The PDK used here is IHP SG13G2 with a modified .lib file: the timing, capacitance and power values were changed, while the .lef, .gds and wire RC files are unchanged. All results below are for the modified .lib, and differ from what the original PDK gives.

==> config.mk <==
export PLATFORM = ihp-sg13g2
export DESIGN_NAME = wb_uart
export DESIGN_NICKNAME = d
export VERILOG_FILES = /design/src/rtl/wb_uart_pkg.sv /design/src/rtl/uart_core.sv /design/src/rtl/wb_uart.sv
export SDC_FILE = /design/constraint.sdc
export NUM_CORES = 1
export LEC_CHECK = 0
export BUFFER_PORTS_ARGS = -buffer_cell sg13g2_buf_4
export CAP_MARGIN = 10
export CORE_AREA = 25 25 248 229
export CTS_CLUSTER_SIZE = 7
export DETAILED_ROUTE_END_ITERATION = 10
export DIE_AREA = 0 0 273 254
export GPL_TIMING_DRIVEN = 0
export LIB_FILES = /design/modified/sg13g2_stdcell_typ_1p20V_25C.lib
export PLACE_DENSITY = 0.51
export REMOVE_ABC_BUFFERS = 1
export SETUP_SLACK_MARGIN = 0.05
export SLEW_MARGIN = 20
export SYNTH_ARGS = -nofsm -noshare
export SYNTH_HDL_FRONTEND = slang
export SYNTH_SLANG_ARGS = --single-unit
==> constraint.sdc <==
create_clock -name clk_i -period 4.4 [get_ports clk_i]
set_input_delay 0.44 -clock clk_i [delete_from_list [all_inputs] [get_ports clk_i]]
set_output_delay 0.44 -clock clk_i [all_outputs]
set_load 0.02 [all_outputs]
==> src/rtl/wb_uart_pkg.sv <==
// -----------------------------------------------------------------------------
// wb_uart_pkg
// Shared definitions for the Wishbone UART: register offsets (word index on
// wb_adr_i[3:2]), UCR bit positions, the state encoding used by both serial
// engines, and the divisor clamp helper.
// -----------------------------------------------------------------------------
package wb_uart_pkg;

  // Register word offsets
  localparam logic [1:0] REG_UCR  = 2'd0;
  localparam logic [1:0] REG_DATA = 2'd1;
  localparam logic [1:0] REG_DIV  = 2'd2;
  localparam logic [1:0] REG_RSVD = 2'd3;

  // UCR bit positions
  localparam int UCR_RX_AVAIL     = 0;
  localparam int UCR_TX_BUSY      = 1;
  localparam int UCR_RX_OVERRUN   = 2;
  localparam int UCR_RX_FRAME_ERR = 3;

  // Smallest usable clocks-per-bit; the RX half-bit wait needs at least 2
  localparam logic [15:0] DIV_MIN = 16'd4;

  typedef enum logic [1:0] {
    ST_IDLE  = 2'd0,
    ST_START = 2'd1,
    ST_DATA  = 2'd2,
    ST_STOP  = 2'd3
  } uart_state_e;

  // Divisor actually used by an engine for a frame
  function automatic logic [15:0] clamp_div(input logic [15:0] div);
    return (div < DIV_MIN) ? DIV_MIN : div;
  endfunction

endpackage

==> src/rtl/uart_core.sv <==
// -----------------------------------------------------------------------------
// uart_core
// TX and RX serial shift engines. Each engine latches its own (clamped)
// divisor when a frame starts, so divisor changes never disturb a frame in
// progress.
// Ports:
//   clk_i, rst_i      system clock, asynchronous active-low reset
//   i_div             divisor register value (clocks per bit, unclamped)
//   i_tx_start        one-cycle request to start a TX frame (only when idle)
//   i_tx_data         byte to transmit
//   o_tx              serial output line, idle high
//   o_tx_busy         TX frame in progress
//   i_rx              raw asynchronous serial input
//   o_rx_done         one-cycle pulse at the stop-bit sample
//   o_rx_data         received byte, valid with o_rx_done
//   o_rx_frame_err    stop bit sampled low, valid with o_rx_done
// -----------------------------------------------------------------------------
module uart_core
  import wb_uart_pkg::*;
(
  input  logic        clk_i,
  input  logic        rst_i,
  input  logic [15:0] i_div,
  input  logic        i_tx_start,
  input  logic [7:0]  i_tx_data,
  output logic        o_tx,
  output logic        o_tx_busy,
  input  logic        i_rx,
  output logic        o_rx_done,
  output logic [7:0]  o_rx_data,
  output logic        o_rx_frame_err
);

  // ---------------- TX engine ----------------
  uart_state_e r_tx_state, w_tx_state_n;
  logic [15:0] r_tx_cnt,   w_tx_cnt_n;
  logic [15:0] r_tx_div,   w_tx_div_n;
  logic [2:0]  r_tx_bit,   w_tx_bit_n;
  logic [7:0]  r_tx_shift, w_tx_shift_n;
  logic        r_tx,       w_tx_n;
  logic        w_tx_last;

  assign w_tx_last = (r_tx_cnt == (r_tx_div - 16'd1));

  // TX state and datapath registers; line resets high with the async reset
  always_ff @(posedge clk_i or negedge rst_i) begin
    if (!rst_i) begin
      r_tx_state <= ST_IDLE;
      r_tx_cnt   <= 16'd0;
      r_tx_div   <= DIV_MIN;
      r_tx_bit   <= 3'd0;
      r_tx_shift <= 8'd0;
      r_tx       <= 1'b1;
    end else begin
      r_tx_state <= w_tx_state_n;
      r_tx_cnt   <= w_tx_cnt_n;
      r_tx_div   <= w_tx_div_n;
      r_tx_bit   <= w_tx_bit_n;
      r_tx_shift <= w_tx_shift_n;
      r_tx       <= w_tx_n;
    end
  end

  // TX next-state: the line value for the next bit is set together with the
  // state change so uart_tx comes straight from a flop
  always_comb begin
    w_tx_state_n = r_tx_state;
    w_tx_cnt_n   = r_tx_cnt;
    w_tx_div_n   = r_tx_div;
    w_tx_bit_n   = r_tx_bit;
    w_tx_shift_n = r_tx_shift;
    w_tx_n       = r_tx;
    case (r_tx_state)
      ST_IDLE: begin
        w_tx_n = 1'b1;
        if (i_tx_start) begin
          w_tx_state_n = ST_START;
          w_tx_cnt_n   = 16'd0;
          w_tx_div_n   = clamp_div(i_div);
          w_tx_shift_n = i_tx_data;
          w_tx_n       = 1'b0;
        end else begin
          w_tx_cnt_n   = 16'd0;
        end
      end
      ST_START: begin
        if (w_tx_last) begin
          w_tx_state_n = ST_DATA;
          w_tx_cnt_n   = 16'd0;
          w_tx_bit_n   = 3'd0;
          w_tx_n       = r_tx_shift[0];
        end else begin
          w_tx_cnt_n   = r_tx_cnt + 16'd1;
        end
      end
      ST_DATA: begin
        if (w_tx_last) begin
          w_tx_cnt_n = 16'd0;
          if (r_tx_bit == 3'd7) begin
            w_tx_state_n = ST_STOP;
            w_tx_n       = 1'b1;
          end else begin
            w_tx_bit_n   = r_tx_bit + 3'd1;
            w_tx_shift_n = {1'b0, r_tx_shift[7:1]};
            w_tx_n       = r_tx_shift[1];
          end
        end else begin
          w_tx_cnt_n = r_tx_cnt + 16'd1;
        end
      end
      ST_STOP: begin
        if (w_tx_last) begin
          w_tx_state_n = ST_IDLE;
          w_tx_cnt_n   = 16'd0;
          w_tx_n       = 1'b1;
        end else begin
          w_tx_cnt_n   = r_tx_cnt + 16'd1;
        end
      end
      default: begin
        w_tx_state_n = ST_IDLE;
        w_tx_cnt_n   = 16'd0;
        w_tx_n       = 1'b1;
      end
    endcase
  end

  assign o_tx      = r_tx;
  assign o_tx_busy = (r_tx_state != ST_IDLE);

  // ---------------- RX engine ----------------
  logic        r_rx_sync1, r_rx_sync2, r_rx_prev;
  uart_state_e r_rx_state, w_rx_state_n;
  logic [15:0] r_rx_cnt,   w_rx_cnt_n;
  logic [15:0] r_rx_div,   w_rx_div_n;
  logic [2:0]  r_rx_bit,   w_rx_bit_n;
  logic [7:0]  r_rx_shift, w_rx_shift_n;
  logic        r_rx_done,  w_rx_done_n;
  logic        r_rx_ferr,  w_rx_ferr_n;
  logic        w_rx_fall;
  logic        w_rx_last;
  logic        w_rx_half_last;

  // Two-flop synchroniser plus a delayed copy for falling-edge detection
  always_ff @(posedge clk_i or negedge rst_i) begin
    if (!rst_i) begin
      r_rx_sync1 <= 1'b1;
      r_rx_sync2 <= 1'b1;
      r_rx_prev  <= 1'b1;
    end else begin
      r_rx_sync1 <= i_rx;
      r_rx_sync2 <= r_rx_sync1;
      r_rx_prev  <= r_rx_sync2;
    end
  end

  assign w_rx_fall      = r_rx_prev & ~r_rx_sync2;
  assign w_rx_last      = (r_rx_cnt == (r_rx_div - 16'd1));
  assign w_rx_half_last = (r_rx_cnt == ((r_rx_div >> 1) - 16'd1));

  // RX state and datapath registers
  always_ff @(posedge clk_i or negedge rst_i) begin
    if (!rst_i) begin
      r_rx_state <= ST_IDLE;
      r_rx_cnt   <= 16'd0;
      r_rx_div   <= DIV_MIN;
      r_rx_bit   <= 3'd0;
      r_rx_shift <= 8'd0;
      r_rx_done  <= 1'b0;
      r_rx_ferr  <= 1'b0;
    end else begin
      r_rx_state <= w_rx_state_n;
      r_rx_cnt   <= w_rx_cnt_n;
      r_rx_div   <= w_rx_div_n;
      r_rx_bit   <= w_rx_bit_n;
      r_rx_shift <= w_rx_shift_n;
      r_rx_done  <= w_rx_done_n;
      r_rx_ferr  <= w_rx_ferr_n;
    end
  end

  // RX next-state: half-bit wait to the start-bit centre, then full-bit steps
  always_comb begin
    w_rx_state_n = r_rx_state;
    w_rx_cnt_n   = r_rx_cnt;
    w_rx_div_n   = r_rx_div;
    w_rx_bit_n   = r_rx_bit;
    w_rx_shift_n = r_rx_shift;
    w_rx_done_n  = 1'b0;
    w_rx_ferr_n  = r_rx_ferr;
    case (r_rx_state)
      ST_IDLE: begin
        if (w_rx_fall) begin
          w_rx_state_n = ST_START;
          w_rx_cnt_n   = 16'd0;
          w_rx_div_n   = clamp_div(i_div);
        end else begin
          w_rx_cnt_n   = 16'd0;
        end
      end
      ST_START: begin
        if (w_rx_half_last) begin
          w_rx_cnt_n = 16'd0;
          w_rx_bit_n = 3'd0;
          if (r_rx_sync2) begin
            w_rx_state_n = ST_IDLE;   // glitch, not a start bit
          end else begin
            w_rx_state_n = ST_DATA;
          end
        end else begin
          w_rx_cnt_n = r_rx_cnt + 16'd1;
        end
      end
      ST_DATA: begin
        if (w_rx_last) begin
          w_rx_cnt_n   = 16'd0;
          w_rx_shift_n = {r_rx_sync2, r_rx_shift[7:1]};
          if (r_rx_bit == 3'd7) begin
            w_rx_state_n = ST_STOP;
          end else begin
            w_rx_bit_n   = r_rx_bit + 3'd1;
          end
        end else begin
          w_rx_cnt_n = r_rx_cnt + 16'd1;
        end
      end
      ST_STOP: begin
        if (w_rx_last) begin
          w_rx_state_n = ST_IDLE;
          w_rx_cnt_n   = 16'd0;
          w_rx_done_n  = 1'b1;
          w_rx_ferr_n  = ~r_rx_sync2;
        end else begin
          w_rx_cnt_n   = r_rx_cnt + 16'd1;
        end
      end
      default: begin
        w_rx_state_n = ST_IDLE;
        w_rx_cnt_n   = 16'd0;
      end
    endcase
  end

  assign o_rx_done      = r_rx_done;
  assign o_rx_data      = r_rx_shift;
  assign o_rx_frame_err = r_rx_ferr;

endmodule

==> src/rtl/wb_uart.sv <==
// -----------------------------------------------------------------------------
// wb_uart
// Wishbone slave UART: register decode, status flags, divisor and RX holding
// register; serial engines live in uart_core.
// Ports:
//   clk_i, rst_i           system clock, asynchronous active-low reset
//   wb_*                   Wishbone slave (word registers on wb_adr_i[3:2])
//   uart_rx, uart_tx       serial in (asynchronous) / out, both idle high
//   irq_o                  level interrupt, equals rx_avail
// -----------------------------------------------------------------------------
module wb_uart
  import wb_uart_pkg::*;
#(
  parameter int unsigned DIVISOR = 434
)(
  input  logic        clk_i,
  input  logic        rst_i,
  input  logic [31:0] wb_adr_i,
  input  logic [31:0] wb_dat_i,
  output logic [31:0] wb_dat_o,
  input  logic [3:0]  wb_sel_i,
  input  logic        wb_we_i,
  input  logic        wb_stb_i,
  input  logic        wb_cyc_i,
  output logic        wb_ack_o,
  input  logic        uart_rx,
  output logic        uart_tx,
  output logic        irq_o
);

  localparam logic [15:0] DIV_RST = DIVISOR[15:0];

  logic        r_ack;
  logic [31:0] r_dat;
  logic [15:0] r_div;
  logic [7:0]  r_rx_data;
  logic        r_rx_avail, r_overrun, r_frame_err;

  logic        w_req, w_wr, w_rd;
  logic [1:0]  w_reg;
  logic        w_ucr_wr, w_data_wr, w_data_rd, w_div_wr;
  logic        w_tx_start;
  logic [31:0] w_rd_data;
  logic        w_tx_busy, w_rx_done, w_rx_ferr, w_tx_line;
  logic [7:0]  w_rx_byte;
  logic        w_unused;

  assign w_req     = wb_cyc_i & wb_stb_i & ~r_ack;
  assign w_wr      = w_req & wb_we_i;
  assign w_rd      = w_req & ~wb_we_i;
  assign w_reg     = wb_adr_i[3:2];
  assign w_ucr_wr  = w_wr & (w_reg == REG_UCR)  & wb_sel_i[0];
  assign w_data_wr = w_wr & (w_reg == REG_DATA) & wb_sel_i[0];
  assign w_data_rd = w_rd & (w_reg == REG_DATA);
  assign w_div_wr  = w_wr & (w_reg == REG_DIV);
  // Writes while busy are acked but dropped
  assign w_tx_start = w_data_wr & ~w_tx_busy;

  assign w_unused = ^{wb_adr_i[31:4], wb_adr_i[1:0], wb_dat_i[31:16], wb_sel_i[3:2]};

  // Read data mux; reserved offset and unused bits read 0
  always_comb begin
    w_rd_data = 32'd0;
    case (w_reg)
      REG_UCR: begin
        w_rd_data[UCR_RX_AVAIL]     = r_rx_avail;
        w_rd_data[UCR_TX_BUSY]      = w_tx_busy;
        w_rd_data[UCR_RX_OVERRUN]   = r_overrun;
        w_rd_data[UCR_RX_FRAME_ERR] = r_frame_err;
      end
      REG_DATA: w_rd_data[7:0]  = r_rx_data;
      REG_DIV:  w_rd_data[15:0] = r_div;
      default:  w_rd_data       = 32'd0;
    endcase
  end

  // Bus handshake: single-cycle ack with read data registered alongside it
  always_ff @(posedge clk_i or negedge rst_i) begin
    if (!rst_i) begin
      r_ack <= 1'b0;
      r_dat <= 32'd0;
    end else begin
      r_ack <= w_req;
      r_dat <= w_rd ? w_rd_data : 32'd0;
    end
  end

  // Divisor register, byte-lane writes
  always_ff @(posedge clk_i or negedge rst_i) begin
    if (!rst_i) begin
      r_div <= DIV_RST;
    end else if (w_div_wr) begin
      if (wb_sel_i[0]) r_div[7:0]  <= wb_dat_i[7:0];
      if (wb_sel_i[1]) r_div[15:8] <= wb_dat_i[15:8];
    end
  end

  // RX holding register and status flags; a new byte's flag setting wins
  // over a same-cycle clear, and a same-cycle DATA read suppresses overrun
  always_ff @(posedge clk_i or negedge rst_i) begin
    if (!rst_i) begin
      r_rx_data   <= 8'd0;
      r_rx_avail  <= 1'b0;
      r_overrun   <= 1'b0;
      r_frame_err <= 1'b0;
    end else begin
      if (w_ucr_wr) begin
        if (wb_dat_i[UCR_RX_OVERRUN])   r_overrun   <= 1'b0;
        if (wb_dat_i[UCR_RX_FRAME_ERR]) r_frame_err <= 1'b0;
      end
      if (w_rx_done) begin
        r_rx_data  <= w_rx_byte;
        r_rx_avail <= 1'b1;
        if (r_rx_avail && !w_data_rd) r_overrun <= 1'b1;
        if (w_rx_ferr) r_frame_err <= 1'b1;
      end else if (w_data_rd) begin
        r_rx_avail <= 1'b0;
      end
    end
  end

  uart_core u_core (
    .clk_i          (clk_i),
    .rst_i          (rst_i),
    .i_div          (r_div),
    .i_tx_start     (w_tx_start),
    .i_tx_data      (wb_dat_i[7:0]),
    .o_tx           (w_tx_line),
    .o_tx_busy      (w_tx_busy),
    .i_rx           (uart_rx),
    .o_rx_done      (w_rx_done),
    .o_rx_data      (w_rx_byte),
    .o_rx_frame_err (w_rx_ferr)
  );

  assign wb_ack_o = r_ack;
  assign wb_dat_o = r_dat;
  assign uart_tx  = w_tx_line;
  assign irq_o    = r_rx_avail;

endmodule

==> ihp-sg13g2_excerpts/config.mk <==
# Some lines of ihp-sg13g2/config.mk
# A value set with ?= is a default, which the design's own settings replace.
export DONT_USE_CELLS += \
sg13g2_lgcp_1 \
sg13g2_sighold \
sg13g2_slgcp_1 \
sg13g2_dfrbp_2
export IO_PLACER_V ?= Metal2
export IO_PLACER_H ?= Metal3
export MIN_ROUTING_LAYER    ?= Metal2
export MAX_ROUTING_LAYER    ?= Metal5
==> ihp-sg13g2_excerpts/tech.lef <==
# Some lines of ihp-sg13g2/lef/sg13g2_tech.lef
LAYER Metal2
  TYPE ROUTING ;
  DIRECTION VERTICAL ;
  PITCH 0.48 ;
  WIDTH 0.20 ;
END Metal2
LAYER Metal3
  TYPE ROUTING ;
  DIRECTION HORIZONTAL ;
  PITCH 0.42 ;
  WIDTH 0.20 ;
END Metal3
LAYER Metal4
  TYPE ROUTING ;
  DIRECTION VERTICAL ;
  PITCH 0.48 ;
  WIDTH 0.20 ;
END Metal4
LAYER Metal5
  TYPE ROUTING ;
  DIRECTION HORIZONTAL ;
  PITCH 0.42 ;
  WIDTH 0.20 ;
END Metal5
# Some lines of ihp-sg13g2/lef/sg13g2_stdcell.lef
SITE CoreSite
  CLASS CORE ;
  SIZE 0.48 BY 3.78 ;
END CoreSite
==> ihp-sg13g2_excerpts/setRC.tcl <==
# Some lines of ihp-sg13g2/setRC.tcl
# Resistance in kohm and capacitance in pF, per um of wire. Final timing uses extracted values instead.
set_layer_rc -layer Metal2 -resistance 2.53519E-03 -capacitance 1.69121E-04
set_layer_rc -layer Metal3 -resistance 1.54329E-03 -capacitance 1.82832E-04
set_layer_rc -layer Metal4 -resistance 6.31424E-04 -capacitance 1.66454E-04
set_layer_rc -layer Metal5 -resistance 6.84051E-04 -capacitance 8.57431E-05
set_wire_rc -signal -resistance 2.07259E-03 -capacitance 1.73072E-04
set_wire_rc -clock -resistance 2.48603E-03 -capacitance 1.44812E-04
==> ihp-sg13g2_excerpts/modified/cells.lib <==
/* modified .lib (not the original values) */
/* An excerpt, not the whole library; the values are the modified ones that the flow read. It holds,
   for a selection of cell families, the type with the most instances after synthesis of run 1. Some
   cells of the worst setup path after synthesis of run 1 are included. Some of that path's arcs
   have their delay table, with only the index points near the path's slews and loads. Of an arc's
   conditions, only those that set its delay on the path are kept. The other tables are samples, cut
   to their first index points. Other cells, attributes and tables are omitted. */
/* /design/modified/sg13g2_stdcell_typ_1p20V_25C.lib (modified) */
library (sg13g2_stdcell_typ_1p20V_25C) {
  delay_model : table_lookup;
  capacitive_load_unit (1,pf);
  leakage_power_unit : "1pW";
  time_unit : "1ns";
  voltage_unit : "1V";
  input_threshold_pct_fall : 50;
  input_threshold_pct_rise : 50;
  nom_voltage : 1.2;
  output_threshold_pct_fall : 50;
  output_threshold_pct_rise : 50;
  slew_lower_threshold_pct_fall : 20;
  slew_lower_threshold_pct_rise : 20;
  slew_upper_threshold_pct_fall : 80;
  slew_upper_threshold_pct_rise : 80;
  power_lut_template (POWER_7x7ds1) {
    variable_1 : input_transition_time;
    variable_2 : total_output_net_capacitance;
  }
  lu_table_template (TIMING_DELAY_7x7ds1) {
    variable_1 : input_net_transition;
    variable_2 : total_output_net_capacitance;
  }
  power_lut_template (passive_POWER_7x1ds1) {
    variable_1 : input_transition_time;
  }
  cell (sg13g2_a21oi_1) {
    area : 9.072;
    cell_leakage_power : 153.399;
    pin (Y) {
      direction : "output";
      function : "!((A1*A2)+B1)";
    }
    pin (A1) {
      direction : "input";
      capacitance : 0.00265225;
      rise_capacitance : 0.00262761;
      fall_capacitance : 0.00267689;
    }
    pin (A2) {
      direction : "input";
      capacitance : 0.00268355;
      rise_capacitance : 0.00272432;
      fall_capacitance : 0.00264278;
    }
    pin (B1) {
      direction : "input";
      capacitance : 0.0025329;
      rise_capacitance : 0.00259494;
      fall_capacitance : 0.00247086;
    }
  }
  cell (sg13g2_a221oi_1) {
    area : 14.5152;
    pin (Y) {
      direction : "output";
      function : "!((A1*A2)+(B1*B2)+C1)";
      timing () {
        related_pin : "B2";
        timing_sense : negative_unate;
        timing_type : combinational;
        when : "(A1 * !A2 * B1 * !C1)";
        cell_rise (TIMING_DELAY_7x7ds1) {
          index_1 ("0.0186, 0.0966");
          index_2 ("0.001, 0.0234");
          values ( \
            "0.128803, 0.36828", \
            "0.16352, 0.405108" \
          );
        }
      }
    }
    pin (A1) {
      direction : "input";
      capacitance : 0.00261056;
      rise_capacitance : 0.0025883;
      fall_capacitance : 0.00263283;
    }
    pin (A2) {
      direction : "input";
      capacitance : 0.00264217;
      rise_capacitance : 0.00268467;
      fall_capacitance : 0.00259969;
    }
    pin (B1) {
      direction : "input";
      capacitance : 0.00257359;
      rise_capacitance : 0.00256626;
      fall_capacitance : 0.00258091;
    }
    pin (B2) {
      direction : "input";
      capacitance : 0.00265812;
      rise_capacitance : 0.00271502;
      fall_capacitance : 0.00260123;
    }
    pin (C1) {
      direction : "input";
      capacitance : 0.00251319;
      rise_capacitance : 0.00258137;
      fall_capacitance : 0.00244502;
    }
  }
  cell (sg13g2_and2_1) {
    area : 9.072;
    cell_leakage_power : 229.809;
    pin (X) {
      direction : "output";
      function : "(A*B)";
      timing () {
        related_pin : "B";
        timing_sense : positive_unate;
        timing_type : combinational;
        cell_rise (TIMING_DELAY_7x7ds1) {
          index_1 ("0.174, 0.3294, 0.6408");
          index_2 ("0.001, 0.0234");
          values ( \
            "0.235891, 0.371885", \
            "0.294267, 0.435107", \
            "0.374198, 0.529893" \
          );
        }
      }
    }
    pin (A) {
      direction : "input";
      capacitance : 0.0020849;
      rise_capacitance : 0.00208638;
      fall_capacitance : 0.00208341;
    }
    pin (B) {
      direction : "input";
      capacitance : 0.00207962;
      rise_capacitance : 0.00212339;
      fall_capacitance : 0.00203585;
    }
  }
  cell (sg13g2_buf_1) {
    area : 7.2576;
    cell_leakage_power : 142.309;
    pin (X) {
      direction : "output";
      function : "A";
    }
    pin (A) {
      direction : "input";
      capacitance : 0.00239919;
      rise_capacitance : 0.00243029;
      fall_capacitance : 0.00236809;
    }
  }
  cell (sg13g2_buf_16) {
    area : 45.36;
    pin (X) {
      direction : "output";
      function : "A";
      timing () {
        related_pin : "A";
        timing_sense : positive_unate;
        timing_type : combinational;
        cell_fall (TIMING_DELAY_7x7ds1) {
          index_1 ("0.0186, 0.0966, 0.174");
          index_2 ("0.001, 0.3744");
          values ( \
            "0.0757475, 0.155472", \
            "0.120188, 0.201466", \
            "0.149695, 0.233423" \
          );
        }
      }
    }
    pin (A) {
      direction : "input";
      capacitance : 0.0180729;
      rise_capacitance : 0.0183759;
      fall_capacitance : 0.0177698;
    }
  }
  cell (sg13g2_dfrbpq_1) {
    area : 48.9888;
    cell_leakage_power : 525.831;
    pin (Q) {
      direction : "output";
      function : "IQ";
      timing () {
        related_pin : "CLK";
        timing_sense : non_unate;
        timing_type : rising_edge;
        cell_fall (TIMING_DELAY_7x7ds1) {
          index_1 ("0.0186, 0.0966");
          index_2 ("0.001, 0.0234");
          values ( \
            "0.314741, 0.426601", \
            "0.391464, 0.50358" \
          );
        }
      }
    }
    pin (CLK) {
      direction : "input";
      capacitance : 0.00337901;
      rise_capacitance : 0.00362261;
      fall_capacitance : 0.00309481;
      internal_power () {
        rise_power (passive_POWER_7x1ds1) {
          index_1 ("0.0186, 0.0966, 0.174");
          values ( \
            "0.0161283, 0.0155643, 0.0156029" \
          );
        }
      }
    }
    pin (D) {
      direction : "input";
      capacitance : 0.00173194;
      rise_capacitance : 0.00171963;
      fall_capacitance : 0.00174426;
    }
    pin (RESET_B) {
      direction : "input";
      capacitance : 0.00620573;
      rise_capacitance : 0.00621784;
      fall_capacitance : 0.00619562;
    }
    ff (IQ,IQN) {
      clear : "RESET_B'";
      clocked_on : "CLK";
      next_state : "D";
    }
  }
  cell (sg13g2_inv_1) {
    area : 5.4432;
    cell_leakage_power : 83.1642;
    pin (Y) {
      direction : "output";
      function : "!(A)";
      timing () {
        related_pin : "A";
        timing_sense : negative_unate;
        timing_type : combinational;
        cell_rise (TIMING_DELAY_7x7ds1) {
          index_1 ("0.0186, 0.0966");
          index_2 ("0.001, 0.0234");
          values ( \
            "0.027968, 0.11546", \
            "0.0541734, 0.173235" \
          );
        }
      }
    }
    pin (A) {
      direction : "input";
      capacitance : 0.00361299;
      rise_capacitance : 0.00367819;
      fall_capacitance : 0.00354779;
    }
  }
  cell (sg13g2_mux2_1) {
    area : 18.144;
    cell_leakage_power : 431.093;
    pin (X) {
      direction : "output";
      function : "(!S*A0)+(S*A1)";
      timing () {
        related_pin : "S";
        timing_sense : negative_unate;
        timing_type : combinational;
        when : "(A0 * !A1)";
        cell_fall (TIMING_DELAY_7x7ds1) {
          index_1 ("0.0186, 0.0966");
          index_2 ("0.001, 0.0234");
          values ( \
            "0.184347, 0.27223", \
            "0.228749, 0.316536" \
          );
        }
      }
      internal_power () {
        related_pin : "S";
        rise_power (POWER_7x7ds1) {
          index_1 ("0.0186, 0.0966, 0.174");
          index_2 ("0.001, 0.0234, 0.039");
          values ( \
            "0.011709, 0.0122, 0.0122355", \
            "0.0115912, 0.0120573, 0.0121326", \
            "0.011551, 0.0119257, 0.0120052" \
          );
        }
      }
    }
    pin (A0) {
      direction : "input";
      capacitance : 0.00333666;
      rise_capacitance : 0.00338761;
      fall_capacitance : 0.0032857;
    }
    pin (A1) {
      direction : "input";
      capacitance : 0.00346153;
      rise_capacitance : 0.00351228;
      fall_capacitance : 0.00341078;
    }
    pin (S) {
      direction : "input";
      capacitance : 0.00606037;
      rise_capacitance : 0.00611591;
      fall_capacitance : 0.00600484;
    }
  }
  cell (sg13g2_nand2_1) {
    area : 7.2576;
    cell_leakage_power : 151.929;
    pin (Y) {
      direction : "output";
      function : "!(A*B)";
    }
    pin (A) {
      direction : "input";
      capacitance : 0.00285707;
      rise_capacitance : 0.00289836;
      fall_capacitance : 0.00281578;
    }
    pin (B) {
      direction : "input";
      capacitance : 0.00294834;
      rise_capacitance : 0.00306507;
      fall_capacitance : 0.0028316;
    }
  }
  cell (sg13g2_nand4_1) {
    area : 10.8864;
    pin (Y) {
      direction : "output";
      function : "!(A*B*C*D)";
      timing () {
        related_pin : "B";
        timing_sense : negative_unate;
        timing_type : combinational;
        cell_fall (TIMING_DELAY_7x7ds1) {
          index_1 ("0.0186, 0.0966, 0.174");
          index_2 ("0.001, 0.0234");
          values ( \
            "0.0833311, 0.291562", \
            "0.113612, 0.329033", \
            "0.135177, 0.364566" \
          );
        }
      }
    }
    pin (A) {
      direction : "input";
      capacitance : 0.00284232;
      rise_capacitance : 0.00287345;
      fall_capacitance : 0.00281118;
    }
    pin (B) {
      direction : "input";
      capacitance : 0.00298024;
      rise_capacitance : 0.00307591;
      fall_capacitance : 0.00288455;
    }
    pin (C) {
      direction : "input";
      capacitance : 0.00299878;
      rise_capacitance : 0.00310704;
      fall_capacitance : 0.00289052;
    }
    pin (D) {
      direction : "input";
      capacitance : 0.00296935;
      rise_capacitance : 0.00309006;
      fall_capacitance : 0.00284865;
    }
  }
  cell (sg13g2_nor2_1) {
    area : 7.2576;
    cell_leakage_power : 140.141;
    pin (Y) {
      direction : "output";
      function : "!(A+B)";
      internal_power () {
        related_pin : "B";
        rise_power (POWER_7x7ds1) {
          index_1 ("0.0186, 0.0966");
          index_2 ("0.001, 0.0234");
          values ( \
            "0.00203968, 0.00242118", \
            "0.00196351, 0.00218989" \
          );
        }
      }
    }
    pin (A) {
      direction : "input";
      capacitance : 0.00270621;
      rise_capacitance : 0.00268084;
      fall_capacitance : 0.00273157;
    }
    pin (B) {
      direction : "input";
      capacitance : 0.00259796;
      rise_capacitance : 0.00266357;
      fall_capacitance : 0.00253235;
    }
  }
  cell (sg13g2_nor4_2) {
    area : 21.7728;
    pin (Y) {
      direction : "output";
      function : "!(A+B+C+D)";
      timing () {
        related_pin : "C";
        timing_sense : negative_unate;
        timing_type : combinational;
        cell_rise (TIMING_DELAY_7x7ds1) {
          index_1 ("0.0966, 0.174, 0.3294, 0.6408");
          index_2 ("0.001, 0.0468");
          values ( \
            "0.176202, 0.600722", \
            "0.200552, 0.637883", \
            "0.235478, 0.71318", \
            "0.281733, 0.849477" \
          );
        }
      }
    }
    pin (A) {
      direction : "input";
      capacitance : 0.0051254;
      rise_capacitance : 0.00506619;
      fall_capacitance : 0.00518461;
    }
    pin (B) {
      direction : "input";
      capacitance : 0.00508827;
      rise_capacitance : 0.00507283;
      fall_capacitance : 0.00510371;
    }
    pin (C) {
      direction : "input";
      capacitance : 0.00504813;
      rise_capacitance : 0.00507313;
      fall_capacitance : 0.00502313;
    }
    pin (D) {
      direction : "input";
      capacitance : 0.00492523;
      rise_capacitance : 0.00508963;
      fall_capacitance : 0.00476084;
    }
  }
  cell (sg13g2_o21ai_1) {
    area : 9.072;
    cell_leakage_power : 271.01;
    pin (Y) {
      direction : "output";
      function : "!((A1+A2)*B1)";
      timing () {
        related_pin : "A1";
        timing_sense : negative_unate;
        timing_type : combinational;
        cell_rise (TIMING_DELAY_7x7ds1) {
          index_1 ("0.0186, 0.0966");
          index_2 ("0.001, 0.0234, 0.039");
          values ( \
            "0.0748625, 0.250462, 0.370702", \
            "0.10679, 0.286756, 0.407313" \
          );
        }
      }
    }
    pin (A1) {
      direction : "input";
      capacitance : 0.00421444;
      rise_capacitance : 0.00433023;
      fall_capacitance : 0.00409865;
    }
    pin (A2) {
      direction : "input";
      capacitance : 0.00417575;
      rise_capacitance : 0.00440942;
      fall_capacitance : 0.00394207;
    }
    pin (B1) {
      direction : "input";
      capacitance : 0.00401204;
      rise_capacitance : 0.00412453;
      fall_capacitance : 0.00389955;
    }
  }
  cell (sg13g2_or3_1) {
    area : 12.7008;
    cell_leakage_power : 190.2;
    pin (X) {
      direction : "output";
      function : "(A+B+C)";
    }
    pin (A) {
      direction : "input";
      capacitance : 0.0028796;
      rise_capacitance : 0.00289134;
      fall_capacitance : 0.00286786;
    }
    pin (B) {
      direction : "input";
      capacitance : 0.00280567;
      rise_capacitance : 0.00284646;
      fall_capacitance : 0.00276488;
    }
    pin (C) {
      direction : "input";
      capacitance : 0.00266742;
      rise_capacitance : 0.00277432;
      fall_capacitance : 0.00256053;
    }
  }
  cell (sg13g2_or4_1) {
    area : 14.5152;
    pin (X) {
      direction : "output";
      function : "(A+B+C+D)";
      timing () {
        related_pin : "A";
        timing_sense : positive_unate;
        timing_type : combinational;
        cell_fall (TIMING_DELAY_7x7ds1) {
          index_1 ("0.0186, 0.0966, 0.174");
          index_2 ("0.001, 0.0234, 0.039");
          values ( \
            "0.299983, 0.44, 0.506112", \
            "0.342141, 0.482124, 0.549393", \
            "0.372552, 0.513543, 0.580246" \
          );
        }
      }
    }
    pin (A) {
      direction : "input";
      capacitance : 0.00287251;
      rise_capacitance : 0.00288713;
      fall_capacitance : 0.00285789;
    }
    pin (B) {
      direction : "input";
      capacitance : 0.00277184;
      rise_capacitance : 0.0028108;
      fall_capacitance : 0.00273289;
    }
    pin (C) {
      direction : "input";
      capacitance : 0.00273547;
      rise_capacitance : 0.00279206;
      fall_capacitance : 0.0026789;
    }
    pin (D) {
      direction : "input";
      capacitance : 0.00264434;
      rise_capacitance : 0.00276009;
      fall_capacitance : 0.00252859;
    }
  }
  cell (sg13g2_tielo) {
    area : 7.2576;
    cell_leakage_power : 106.44;
    pin (L_LO) {
      direction : "output";
      function : "0";
    }
  }
  cell (sg13g2_xor2_1) {
    area : 14.5152;
    cell_leakage_power : 380.723;
    pin (X) {
      direction : "output";
      function : "(A^B)";
      timing () {
        related_pin : "A";
        timing_sense : non_unate;
        timing_type : combinational;
        cell_rise (TIMING_DELAY_7x7ds1) {
          index_1 ("0.0186, 0.0966, 0.174");
          index_2 ("0.001, 0.0234, 0.039");
          values ( \
            "0.116278, 0.377521, 0.556445", \
            "0.172932, 0.443059, 0.622565", \
            "0.207603, 0.498227, 0.679237" \
          );
        }
      }
    }
    pin (A) {
      direction : "input";
      capacitance : 0.00597508;
      rise_capacitance : 0.0060462;
      fall_capacitance : 0.00590396;
    }
    pin (B) {
      direction : "input";
      capacitance : 0.00534103;
      rise_capacitance : 0.00542544;
      fall_capacitance : 0.00525663;
    }
  }
}
Results with the modified .lib:
### Use of the excerpt's cells after synthesis of run 1

Cells by type:

| cell type | number | area of all instances (um^2) |
|---|---|---|
| dfrbpq_1 | 140 | 6858.4 |
| mux2_1 | 79 | 1433.4 |
| nor2_1 | 74 | 537.1 |
| buf_1 | 58 | 420.9 |
| nand2_1 | 52 | 377.4 |
| xor2_1 | 35 | 508.0 |
| inv_1 | 33 | 179.6 |
| a21oi_1 | 22 | 199.6 |
| o21ai_1 | 19 | 172.4 |
| and2_1 | 15 | 136.1 |
| nand4_1 | 12 | 130.6 |
| a221oi_1 | 11 | 159.7 |
| or3_1 | 8 | 101.6 |
| or4_1 | 6 | 87.1 |
| nor4_2 | 5 | 108.9 |
| buf_16 | 1 | 45.4 |
| tielo | 1 | 7.3 |
| types not in the excerpt (16) | 202 | 2254.8 |
| all cells | 773 | 13718.2 |

### Cell delays on the worst setup path before layout of run 1

No wires, ideal clock.

| launch | value |
|---|---|
| path kind | reg2reg |
| launch clock arrival | 0.0000 ns |

Arc by arc:

| cell type | timing arc | transitions | slew at the input (ns) | fanout | load (pF) | cell delay (ns) | output arrival (ns) |
|---|---|---|---|---|---|---|---|
| dfrbpq_1 | CLK to Q | rise to fall | 0.0000 | 1 | 0.0178 | 0.3801 | 0.3801 |
| buf_16 | A to X | fall to fall | 0.1276 | 9 | 0.0288 | 0.1381 | 0.5183 |
| or4_1 | A to X | fall to fall | 0.0306 | 1 | 0.0038 | 0.3237 | 0.8420 |
| buf_4 | A to X | fall to fall | 0.0717 | 7 | 0.0234 | 0.1243 | 0.9663 |
| or3_1 | C to X | fall to fall | 0.0412 | 1 | 0.0038 | 0.2096 | 1.1759 |
| buf_4 | A to X | fall to fall | 0.0597 | 5 | 0.0169 | 0.1119 | 1.2878 |
| or3_1 | B to X | fall to fall | 0.0351 | 1 | 0.0026 | 0.2245 | 1.5123 |
| a221oi_1 | B2 to Y | fall to rise | 0.0561 | 1 | 0.0031 | 0.1678 | 1.6801 |
| nand4_1 | B to Y | rise to fall | 0.1316 | 4 | 0.0131 | 0.2434 | 1.9234 |
| nor4_2 | C to Y | fall to rise | 0.2160 | 6 | 0.0162 | 0.3582 | 2.2816 |
| and2_1 | B to X | rise to rise | 0.3230 | 1 | 0.0092 | 0.3436 | 2.6252 |
| buf_8 | A to X | rise to rise | 0.1096 | 8 | 0.0489 | 0.1404 | 2.7656 |
| mux2_1 | S to X | rise to fall | 0.0494 | 1 | 0.0017 | 0.2048 | 2.9704 |

| end of the path | value |
|---|---|
| data arrival time | 2.9704 ns |
| data required time | 4.1421 ns |
| path slack | 1.1718 ns |

Results with the modified .lib:
==> run_results.csv, run 1 <==
group,metric,value,unit
routing,drt_iter0_drc,214,
floorplanning,die_x,273,um
setup_path,crit_arrival,4.04,ns
floorplanning,nWellTaps,0,
clocking,numCtsBuffers,49,
clocking,cts_buffer_depth,3,
routing,drc,0,
routing,first_pass_iters,4,
final_layout,drive_gt1_frac,0.1166,
logic_synthesis,avgSynthCellArea,17.75,sq um
final_layout,layout.cells.non_filler,883,
floorplanning,std_cell_rows,53,
setup_path,worstSetupEndpointType,"register",
setup_path,reg2reg_from,"u_core.r_tx_div[2]$_DFFE_PN1P_",
logic_synthesis,synth_xor_area_frac,0.07089,
grt,grt_max_degree,17,
grt,grt_pass1_vias,5931,
sta,finalSetupViolCount,0,
clocking,htree_levels,5,
sta,drv_fanout,1,
floorplanning,die-area,69340,sq um
logic_synthesis,synthFlopType,"dfrbpq_1",
routing,routedWlPerCell,30.58,um
clocking,worstSkewPairLatency,0.47,ns
sta,tns,0,ns
sta,fin_ws,0.5555,ns
pwr,powerDensity,364.9,nW/um^2
logic_synthesis,synth_cell_types,33,
setup_path,r2r_cells,10,
setup_path,worstSetupPathType,"reg -> reg",
run_status,violations,"max-fanout violations",
clocking,cts-root-buf,"buf_8",
min_path,holdCritStartpoint,"uart_rx",
sta,worst_pin_slew,0.7955,ns
min_path,hold_depth,2,
setup_path,crit_path_start_kind,"register",
routing,routed_wirelength,27000,um
placement,io_buffers,44,
placement,dp_cells,818,
logic_synthesis,synth-seq-cells,140,
clocking,clock-sinks,140,
sta,finalClockSkew,0.008265,ns
setup_path,cp.required,4.59,ns
grt,grt_overflow,0,
placement,hpwl,20250,um
sta,timing.fmax,260.1,MHz
grt,grt.total_usage,0.05216,
final_layout,fin_area,15870,sq um
placement,place.gp.congestion,0.4692,
logic_synthesis,synthesis.area,13720,sq um
logic_synthesis,synth-seq-area-share,0.5000,
floorplanning,io_pins,109,
sta,finalCriticalPeriod,3.844,ns
sta,slew_viol_final,0,
floorplanning,fp.dieH,254,um
min_path,hold_path.class,"in -> reg",
logic_synthesis,synthCells,773,
clocking,cts_hold_buf,0,
pwr,peakVddDrop,0.005490,V
logic_synthesis,yosys.area_share.simple,0.2114,
logic_synthesis,muxShareOfSynthArea,0.1045,
sta,rsz0062_at_grt,"false",
sta,relSlewSlack,0.6827,
clocking,cts_tree,"done",
final_layout,n_antenna_cell,0,
logic_synthesis,ys_warn_count,1,
logic_synthesis,synth_comb_area_leader,"simple AND/OR/NAND/NOR gates",
run_status,run_status,"finished, violations left",
placement,dpl-instance-area,14250,sq um
setup_path,rrSetupSlack,0.56,ns
setup_path,crit_fanout,8,
sta,hold_viol_final,0,
pwr,p_leak,3380,nW
floorplanning,start_util,0.3081,
final_layout,layout.nets,947,
final_layout,post-route-util,0.3564,
placement,pre_cts_ws,0.07386,ns
routing,viasPerCell,6.304,
min_path,min_to,"u_core.r_rx_sync1$_DFF_PN1_",
routing,detail-route-antenna-nets,0,
clocking,path_clk_slew,0.04,ns
run,drv_cap,0,
setup_path,reg2reg_to,"u_core.r_tx_cnt[7]$_DFF_PN0_",
final_layout,area_growth,15.67,%
grt,antenna_found_initial,0,
logic_synthesis,synth_compound_gate_area_share,0.05274,
grt,grt_pass1_wl,41440,um
routing,vias,5566,
floorplanning,core,44520,sq um
sta,period_share,0.8737,
==> cells in the final DEF, fill, tap and decap left out, drive strengths merged <==
cell type and count:
or4 6, and2 15, xor2 35, nand4 12
a22oi 13, nor4 29, nand3 23, and3 8
nand3b 11, buf 156, nor2 74, a21o 4
xnor2 32, nor3 25, a21oi 22, nor2b 22
a221oi 11, inv 45, and4 6, mux2 79
nand2b 13, or2 7, tielo 16, dfrbpq 140
o21ai 19, nand2 52, or3 8
==> cells in the mapped netlist (15+ instances only) <==
library cell	count	area, sq um
nor4_1	24	261.3
inv_1	33	179.6
nor2b_1	22	199.6
buf_1	58	420.9
xnor2_1	32	464.5
a21oi_1	22	199.6
dfrbpq_1	140	6858
nor3_1	23	208.7
mux2_1	79	1433
nor2_1	74	537.1
nand2_1	52	377.4
and2_1	15	136.1
o21ai_1	19	172.4
xor2_1	35	508.0
nand3_1	23	208.7
==> worst max path at each step <==
stage,from,end,slack (ns),cells after the start
final,u_core.r_tx_div[2]$_DFFE_PN1P_,u_core.r_tx_cnt[7]$_DFF_PN0_,0.56,10
after detailed placement,u_core.r_rx_div[7]$_DFFE_PN0P_,u_core.o_rx_data[2]$_DFFE_PN0P_,0.07,9
after global placement,wb_adr_i[2],u_core.r_tx_shift[6]$_DFFE_PN0P_,0.07,6
after CTS,u_core.r_rx_div[7]$_DFFE_PN0P_,u_core.o_rx_data[7]$_DFFE_PN0P_,0.16,9
after global routing,u_core.r_tx_div[6]$_DFFE_PN0P_,u_core.r_tx_cnt[12]$_DFF_PN0_,0.09,10
after floorplan,u_core.r_rx_div[6]$_DFFE_PN0P_,u_core.o_rx_data[0]$_DFFE_PN0P_,0.91,8
==> power breakdown <==
group          total [W]  switching [W]  internal (W)
Clock            0.00190       0.000513       0.00139
Combinational   0.000865       0.000429      0.000435
Sequential       0.00302       0.000154       0.00287
Total            0.00579        0.00110       0.00469
==> area by class of cell <==
class | instances | area (sq um)
clock buffers | 49 | 1504
clock inverters | 12 | 65.32
repair buffers | 107 | 1114
tie cells | 16 | 116.1
inverters | 33 | 179.6
multi-input cells | 526 | 6031
flip-flops and latches | 140 | 6858
fillers | 2794 | 28650
==> worst max-delay path, cell delays in order, from the launching register on <==
cell	delay [ns]
dfrbpq_1	0.46
nor2b_1	0.45
nand2_1	0.24
nor4_1	0.32
a221oi_1	0.10
or4_1	0.52
nor2_1	0.57
or2_1	0.30
buf_1	0.20
buf_1	0.26
nor2_1	0.12
==> registers in the layout, summed over array words and instances (netlist names) <==
| name | cells |
|---|---|
| u_core.r_rx_cnt | 16 |
| wb_ack_o | 1 |
| u_core.o_rx_frame_err | 1 |
| u_core.o_rx_data | 8 |
| u_core.r_tx_shift | 8 |
| u_core.r_tx_bit | 3 |
| u_core.r_rx_sync2 | 1 |
| irq_o | 1 |
| r_frame_err | 1 |
| r_rx_data | 8 |
| wb_dat_o | 16 |
| u_core.r_rx_prev | 1 |
| u_core.r_rx_bit | 3 |
| u_core.r_rx_state | 2 |
| u_core.o_rx_done | 1 |
| r_overrun | 1 |
| u_core.r_tx_state | 2 |
| u_core.r_tx_div | 16 |
| u_core.o_tx | 1 |
| u_core.r_rx_div | 16 |
| r_div | 16 |
| u_core.r_tx_cnt | 16 |
| u_core.r_rx_sync1 | 1 |
==> layer usage <==
| metal | track usage | routed length [um] |
|---|---|---|
| Metal4 | 0.001043 | 394 |
| Metal5 | 0 | 12 |
| Metal2 | 0.1238 | 14320 |
| Metal3 | 0.08712 | 12270 |
==> what timing repair did <==
action                     CTS  global route
pin swaps                    0             2
setup endpoints to repair    8             8
gates resized for setup      1             0
setup buffers                0             4
==> stage by stage <==
| stage | total power [W] | hold WS, ns |
|---|---|---|
| 2_1_floorplan | 0.003619 | 0.3878 |
| 3_5_place_dp | 0.003911 | 0.3926 |
| 5_1_grt | 0.005990 | 0.1138 |
| 4_1_cts | 0.005810 | 0.1212 |
| 6_report | 0.005790 | 0.1499 |
| 3_3_place_gp | 0.003858 | 0.3905 |
==> logic make-up (layout without fill, tap and decap cells) <==
kind of cell              after synthesis  count (layout)
buffers and inverters                 106             201
other                                   1              16
and+or+nand+nor                       311             311
DFF                                   140             140
xor gates and xnor gates               67              67
muxes                                  79              79
AOI/OAI and AO/OA                      69              69
Power figures use the tool's default switching activity.
==> run 2: changes to the inputs <==
Settings changed: PLACE_DENSITY 0.51 to default.
Results with the modified .lib:
==> run 2 against run 1 <==
  * The run still ends with max-fanout violations unresolved
  * Count of clock-buffer cells in the layout is the same
  * Sequential power about the same
  * Worst hold slack gained 0.0027 ns
  * Maximum frequency shrank 6.2%
  * Critical endpoint is now u_core.o_rx_data[6]$_DFFE_PN0P_
  * First-iteration DRC count grew 66%
  * Sequential cell count unchanged
==> run_results.csv, run 2 (synthesized netlist as in run 1, its figures left out) <==
group,metric,value,unit
pwr,power_frac_comb,0.148,
sta,worst_pin_slew,0.7731,ns
floorplanning,std_cell_rows,53,
setup_path,startpoint,"u_core.r_rx_div[7]$_DFFE_PN0P_",
floorplanning,start_util,0.3081,
final_layout,area_growth,15.55,%
routing,dr_wl_metal3,11150,um
grt,antenna_found_initial,0,
routing,drc,0,
routing,wl_metal4,667,um
run_status,violations,"max-fanout violations",
setup_path,worstSetupPathType,"reg -> reg",
pwr,internal-power,0.004690,W
clocking,cts_tree,"done",
sta,finalCriticalPeriod,4.099,ns
clocking,cts_buffer_depth,3,
placement,dp_cells,819,
final_layout,mostFrequentLayoutCell,"dfrbpq_1",
sta,relSlewSlack,0.6917,
sta,drv_fanout,1,
routing,vias,5689,
final_layout,n_antenna_cell,0,
clocking,cts_hold_buf,0,
floorplanning,die-area,69340,sq um
floorplanning,fp.dieH,254,um
sta,hold_viol_final,0,
routing,detail-route-antenna-nets,0,
pwr,clkPwrFrac,0.328,
sta,finalClockSkew,0.01090,ns
setup_path,crit_fanout,8,
setup_path,reg2reg_to,"u_core.o_rx_data[6]$_DFFE_PN0P_",
grt,grt_pass1_wl,40380,um
final_layout,nFillCells,2761,
sta,period_share,0.9317,
final_layout,layout.cells.non_filler,881,
setup_path,rrSetupSlack,0.30,ns
grt,grt_overflow,0,
setup_path,cp.required,4.62,ns
clocking,path_clk_slew,0.03,ns
min_path,hold_path.class,"in -> reg",
grt,grt_pass1_vias,5837,
min_path,holdCritStartpoint,"uart_rx",
sta,slew_viol_final,0,
clocking,cts-root-buf,"buf_8",
setup_path,crit_path_top_delay_cell,"or4_1",
run,drv_cap,0,
routing,first_pass_iters,4,
clocking,clock-sinks,140,
routing,drt-metal2-wl,14160,um
pwr,p_leak,3391,nW
setup_path,crit_path_start_kind,"register",
setup_path,worstSetupEndpointType,"register",
final_layout,post-route-util,0.3560,
final_layout,layout.nets,945,
sta,rsz0062_at_grt,"false",
grt,grt.total_usage,0.05017,
sta,tns,0,ns
pwr,peakVddDrop,0.005291,V
setup_path,crit_chain,"buf_1 > or4_1 > or3_1 > or3_1 > a221oi_1 > nand4_1 > nor4_2 > and2_2 > buf_8 > mux2_1",
grt,grt_max_degree,17,
clocking,numCtsBuffers,49,
setup_path,crit_arrival,4.32,ns
pwr,p_seq_frac,0.524,
floorplanning,core,44520,sq um
pwr,switchingPower,0.001081,W
setup_path,r2r_cells,10,
pwr,powerDensity,364.3,nW/um^2
setup_path,reg2reg_from,"u_core.r_rx_div[7]$_DFFE_PN0P_",
clocking,worstSkewPairLatency,0.47,ns
placement,hpwl,19730,um
final_layout,drive_gt1_frac,0.1158,
routing,routedWlPerCell,29.49,um
floorplanning,nWellTaps,0,
routing,viasPerCell,6.457,
routing,routed_wirelength,25990,um
floorplanning,die_x,273,um
final_layout,final_cell_mix,"dfrbpq_1 (140), mux2_1 (79), nor2_1 (74), buf_1 (60), nand2_1 (52)",
floorplanning,io_pins,109,
routing,drt_iter0_drc,356,
sta,timing.fmax,243.9,MHz
setup_path,slowest_delay,0.58,ns
placement,place.gp.congestion,0.4529,
setup_path,cp_common_cell,"or3_1",
sta,finalSetupViolCount,0,
pwr,swShare,0.1872,
clocking,htree_levels,5,
placement,io_buffers,44,
setup_path,cp-endpoint,"u_core.o_rx_data[6]$_DFFE_PN0P_",
run_status,run_status,"finished, violations left",
## run 2: per-layer routing
metal   global-route usage  vias up  part of all wire
Metal2              0.1257     2626              0.54
Metal3             0.07925      128              0.43
Metal5                   0        -           0.00019
Metal4                   0        2             0.026
Metal1                   -     2933                 -
## run 2: cell type report
cell class	count	area, sq um	share of cell area
clock buffers	49	1504	0.09488
clock inverters	12	65.32	0.004120
inverters	33	179.6	0.01133
multi-input cells	526	6031	0.3805
flip-flops and latches	140	6858	0.4326
tie cells	16	116.1	0.007325
repair buffers	105	1098	0.06925
## run 2: worst min path at each step
stage                     cells after the start                          end
after floorplan                               0  u_core.r_rx_sync2$_DFF_PN1_
after global placement                        0  u_core.r_rx_sync2$_DFF_PN1_
after detailed placement                      0  u_core.r_rx_sync2$_DFF_PN1_
after CTS                                     2         r_div[8]$_DFFE_PN1P_
after global routing                          2  u_core.r_rx_sync1$_DFF_PN1_
final                                         2  u_core.r_rx_sync1$_DFF_PN1_
## run 2: critical path, delay by kind of cell (launching register included)
kind,cells,cell delay [ns]
AOI/OAI and AO/OA,1,0.24
buffers and inverters,2,0.37
DFF,1,0.38
muxes,1,0.22
and+or+nand+nor,6,2.63
## run 2: power groups by stage
stage          registers, W  clock network, W  logic, W
3_3_place_gp        0.00311                 0  0.000728
3_5_place_dp        0.00305                 0  0.000846
2_1_floorplan       0.00303                 0  0.000589
6_report            0.00303           0.00189  0.000854
5_1_grt             0.00305           0.00197  0.000936
4_1_cts             0.00303           0.00191  0.000849
## run 2: stage by stage
stage	area [sq um]	power, W	hold slack, ns	setup WS, ns
finish	15850	0.005775	0.1526	0.3006
global route	15850	0.005958	0.1274	0.05760
CTS	15830	0.005785	0.1436	0.05582
detailed placement	14260	0.003897	0.3893	0.09231
global placement	13820	0.003833	0.3916	0.1631
floorplan	13180	0.003619	0.3878	0.9117
## run 2: repair_timing
action / 4_1_cts / 5_1_grt
hold endpoints to repair: 0 / 0
setup buffers: 0 / 1
gates resized for setup: 0 / 1
endpoints found under the setup margin: 0 / 8
==> run 3: changes to the inputs <==
Settings changed: CORE_AREA 25 25 248 229 to 25 25 237 240, DIE_AREA 0 0 273 254 to 0 0 262 265.
Results with the modified .lib:
==> run 3 against run 2 <==
  * The flow still finishes with violations (max-fanout violations)
  * Sequential cell count unchanged
  * Maximum frequency up 1.6%
  * Worst setup slack improved by 0.066 ns
  * Non-clock buffer count is 2 lower
  * Critical path type unchanged
  * Critical endpoint is now u_core.o_rx_data[4]$_DFFE_PN0P_
  * Largest power group unchanged
==> run_results.csv, run 3 (synthesized netlist as in run 1, its figures left out) <==
group,metric,value,unit
clocking,numCtsBuffers,49,
floorplanning,io_pins,109,
routing,viasPerCell,6.443,
sta,hold_viol_final,0,
grt,grt_pass1_vias,5851,
min_path,hold_path.class,"in -> reg",
clocking,path_clk_slew,0.03,ns
setup_path,worstSetupEndpointType,"register",
clocking,worstSkewPairLatency,0.47,ns
floorplanning,std_cell_rows,56,
final_layout,area_growth,15.33,%
setup_path,crit_path_start_kind,"register",
routing,routedWlPerCell,29.78,um
sta,period_share,0.9167,
placement,hpwl,19800,um
grt,grt_max_degree,17,
sta,rsz0062_at_grt,"false",
routing,routed_wirelength,26180,um
grt,grt.total_usage,0.05104,
sta,relSlewSlack,0.6657,
floorplanning,nWellTaps,0,
grt,antenna_found_initial,0,
floorplanning,start_util,0.3069,
grt,grt_overflow,0,
placement,io_buffers,44,
run_status,violations,"max-fanout violations",
setup_path,worstSetupPathType,"reg -> reg",
sta,drv_fanout,1,
sta,slew_viol_final,0,
sta,timing.fmax,247.9,MHz
clocking,cts_hold_buf,0,
routing,detail-route-antenna-nets,0,
routing,drc,0,
clocking,clock-sinks,140,
final_layout,post-route-util,0.3539,
routing,first_pass_iters,4,
final_layout,layout.cells.non_filler,879,
sta,finalClockSkew,0.008180,ns
sta,finalCriticalPeriod,4.033,ns
floorplanning,die-area,69430,sq um
sta,tns,0,ns
final_layout,layout.nets,943,
floorplanning,die_x,262,um
run_status,run_status,"finished, violations left",
final_layout,n_antenna_cell,0,
routing,vias,5663,
sta,fin_ws,0.3665,ns
clocking,cts_buffer_depth,3,
setup_path,crit_arrival,4.25,ns
placement,place.gp.congestion,0.4818,
pwr,powerDensity,365.2,nW/um^2
placement,pre_cts_ws,0.2858,ns
run,drv_cap,0,
pwr,total_power,0.005778,W
clocking,cts_tree,"done",
floorplanning,fp.dieH,265,um
final_layout,mostFrequentLayoutCell,"dfrbpq_1",
pwr,p_leak,3407,nW
pwr,peakVddDrop,0.005870,V
final_layout,drive_gt1_frac,0.1149,
sta,worst_pin_slew,0.8381,ns
floorplanning,core,44710,sq um
placement,dp_cells,818,
grt,grt_pass1_wl,41100,um
routing,drt_iter0_drc,267,
clocking,htree_levels,5,
sta,finalSetupViolCount,0,
clocking,cts-root-buf,"buf_8",
final_layout,final_cell_mix,"dfrbpq_1 (140), mux2_1 (79), nor2_1 (74), buf_1 (59), nand2_1 (52)",
setup_path,crit_fanout,8,
setup_path,cp.required,4.61,ns
==> run 3: timing repair <==
action / 4_1_cts / 5_1_grt
setup buffers: 0 / 0
setup endpoints to repair: 0 / 8
hold endpoints to repair: 0 / 0
resized for setup: 0 / 1
==> run 3: critical path, cell delays in order, from the launching register on <==
cell and delay (ns):
dfrbpq_1 0.37, buf_1 0.20, or4_1 0.54, or3_1 0.40, or3_1 0.30, a221oi_1 0.21
nand4_1 0.35, nor4_2 0.50, and2_2 0.60, mux2_1 0.30
==> run 3: cell type report <==
class                           count  area (sq um)
Clock inverter                     12         65.32
Tie cell                           16         116.1
Sequential cell                   140          6858
Timing Repair Buffer              103          1067
Clock buffer                       49          1504
Inverter                           33         179.6
Multi-Input combinational cell    526          6031
Fill cell                        2803         28890
==> run 3: through the flow <==
stage | area, sq um | hold WS [ns]
floorplan | 13180 | 0.3878
CTS | 15820 | 0.1375
global placement | 13820 | 0.4110
detailed placement | 14250 | 0.4044
global route | 15820 | 0.1346
finish | 15820 | 0.1531
==> run 3: metal layers <==
layer / global-route usage / vias to the layer above / routed length, um
Metal2: 0.1351 / 2582 / 14450
Metal3: 0.07447 / 129 / 10680
Metal5: 0 / - / 19
Metal4: 0.001573 / 3 / 1029
Metal1: - / 2949 / -
==> run 3: power breakdown <==
group / switching, W / internal [W] / total, W
Combinational: 0.000425 / 0.000433 / 0.000858
Sequential: 0.000159 / 0.00287 / 0.00303
Clock: 0.000503 / 0.00139 / 0.00189
Total: 0.00109 / 0.00469 / 0.00578
==> run 3: path summary, 6_finish.rpt <==
check,startpoint,end,slack [ns],cells past startpoint
max,u_core.r_rx_div[7]$_DFFE_PN0P_,u_core.o_rx_data[4]$_DFFE_PN0P_,0.37,9
min,uart_rx,u_core.r_rx_sync1$_DFF_PN1_,0.15,2
max reg2reg,u_core.r_rx_div[7]$_DFFE_PN0P_,u_core.o_rx_data[4]$_DFFE_PN0P_,0.37,9
min reg2reg,u_core.r_rx_sync1$_DFF_PN1_,u_core.r_rx_sync2$_DFF_PN1_,0.42,0
max in group asynchronous,rst_i,u_core.r_tx_div[2]$_DFFE_PN1P_,2.45,6
min in group asynchronous,rst_i,u_core.r_rx_sync1$_DFF_PN1_,0.60,2
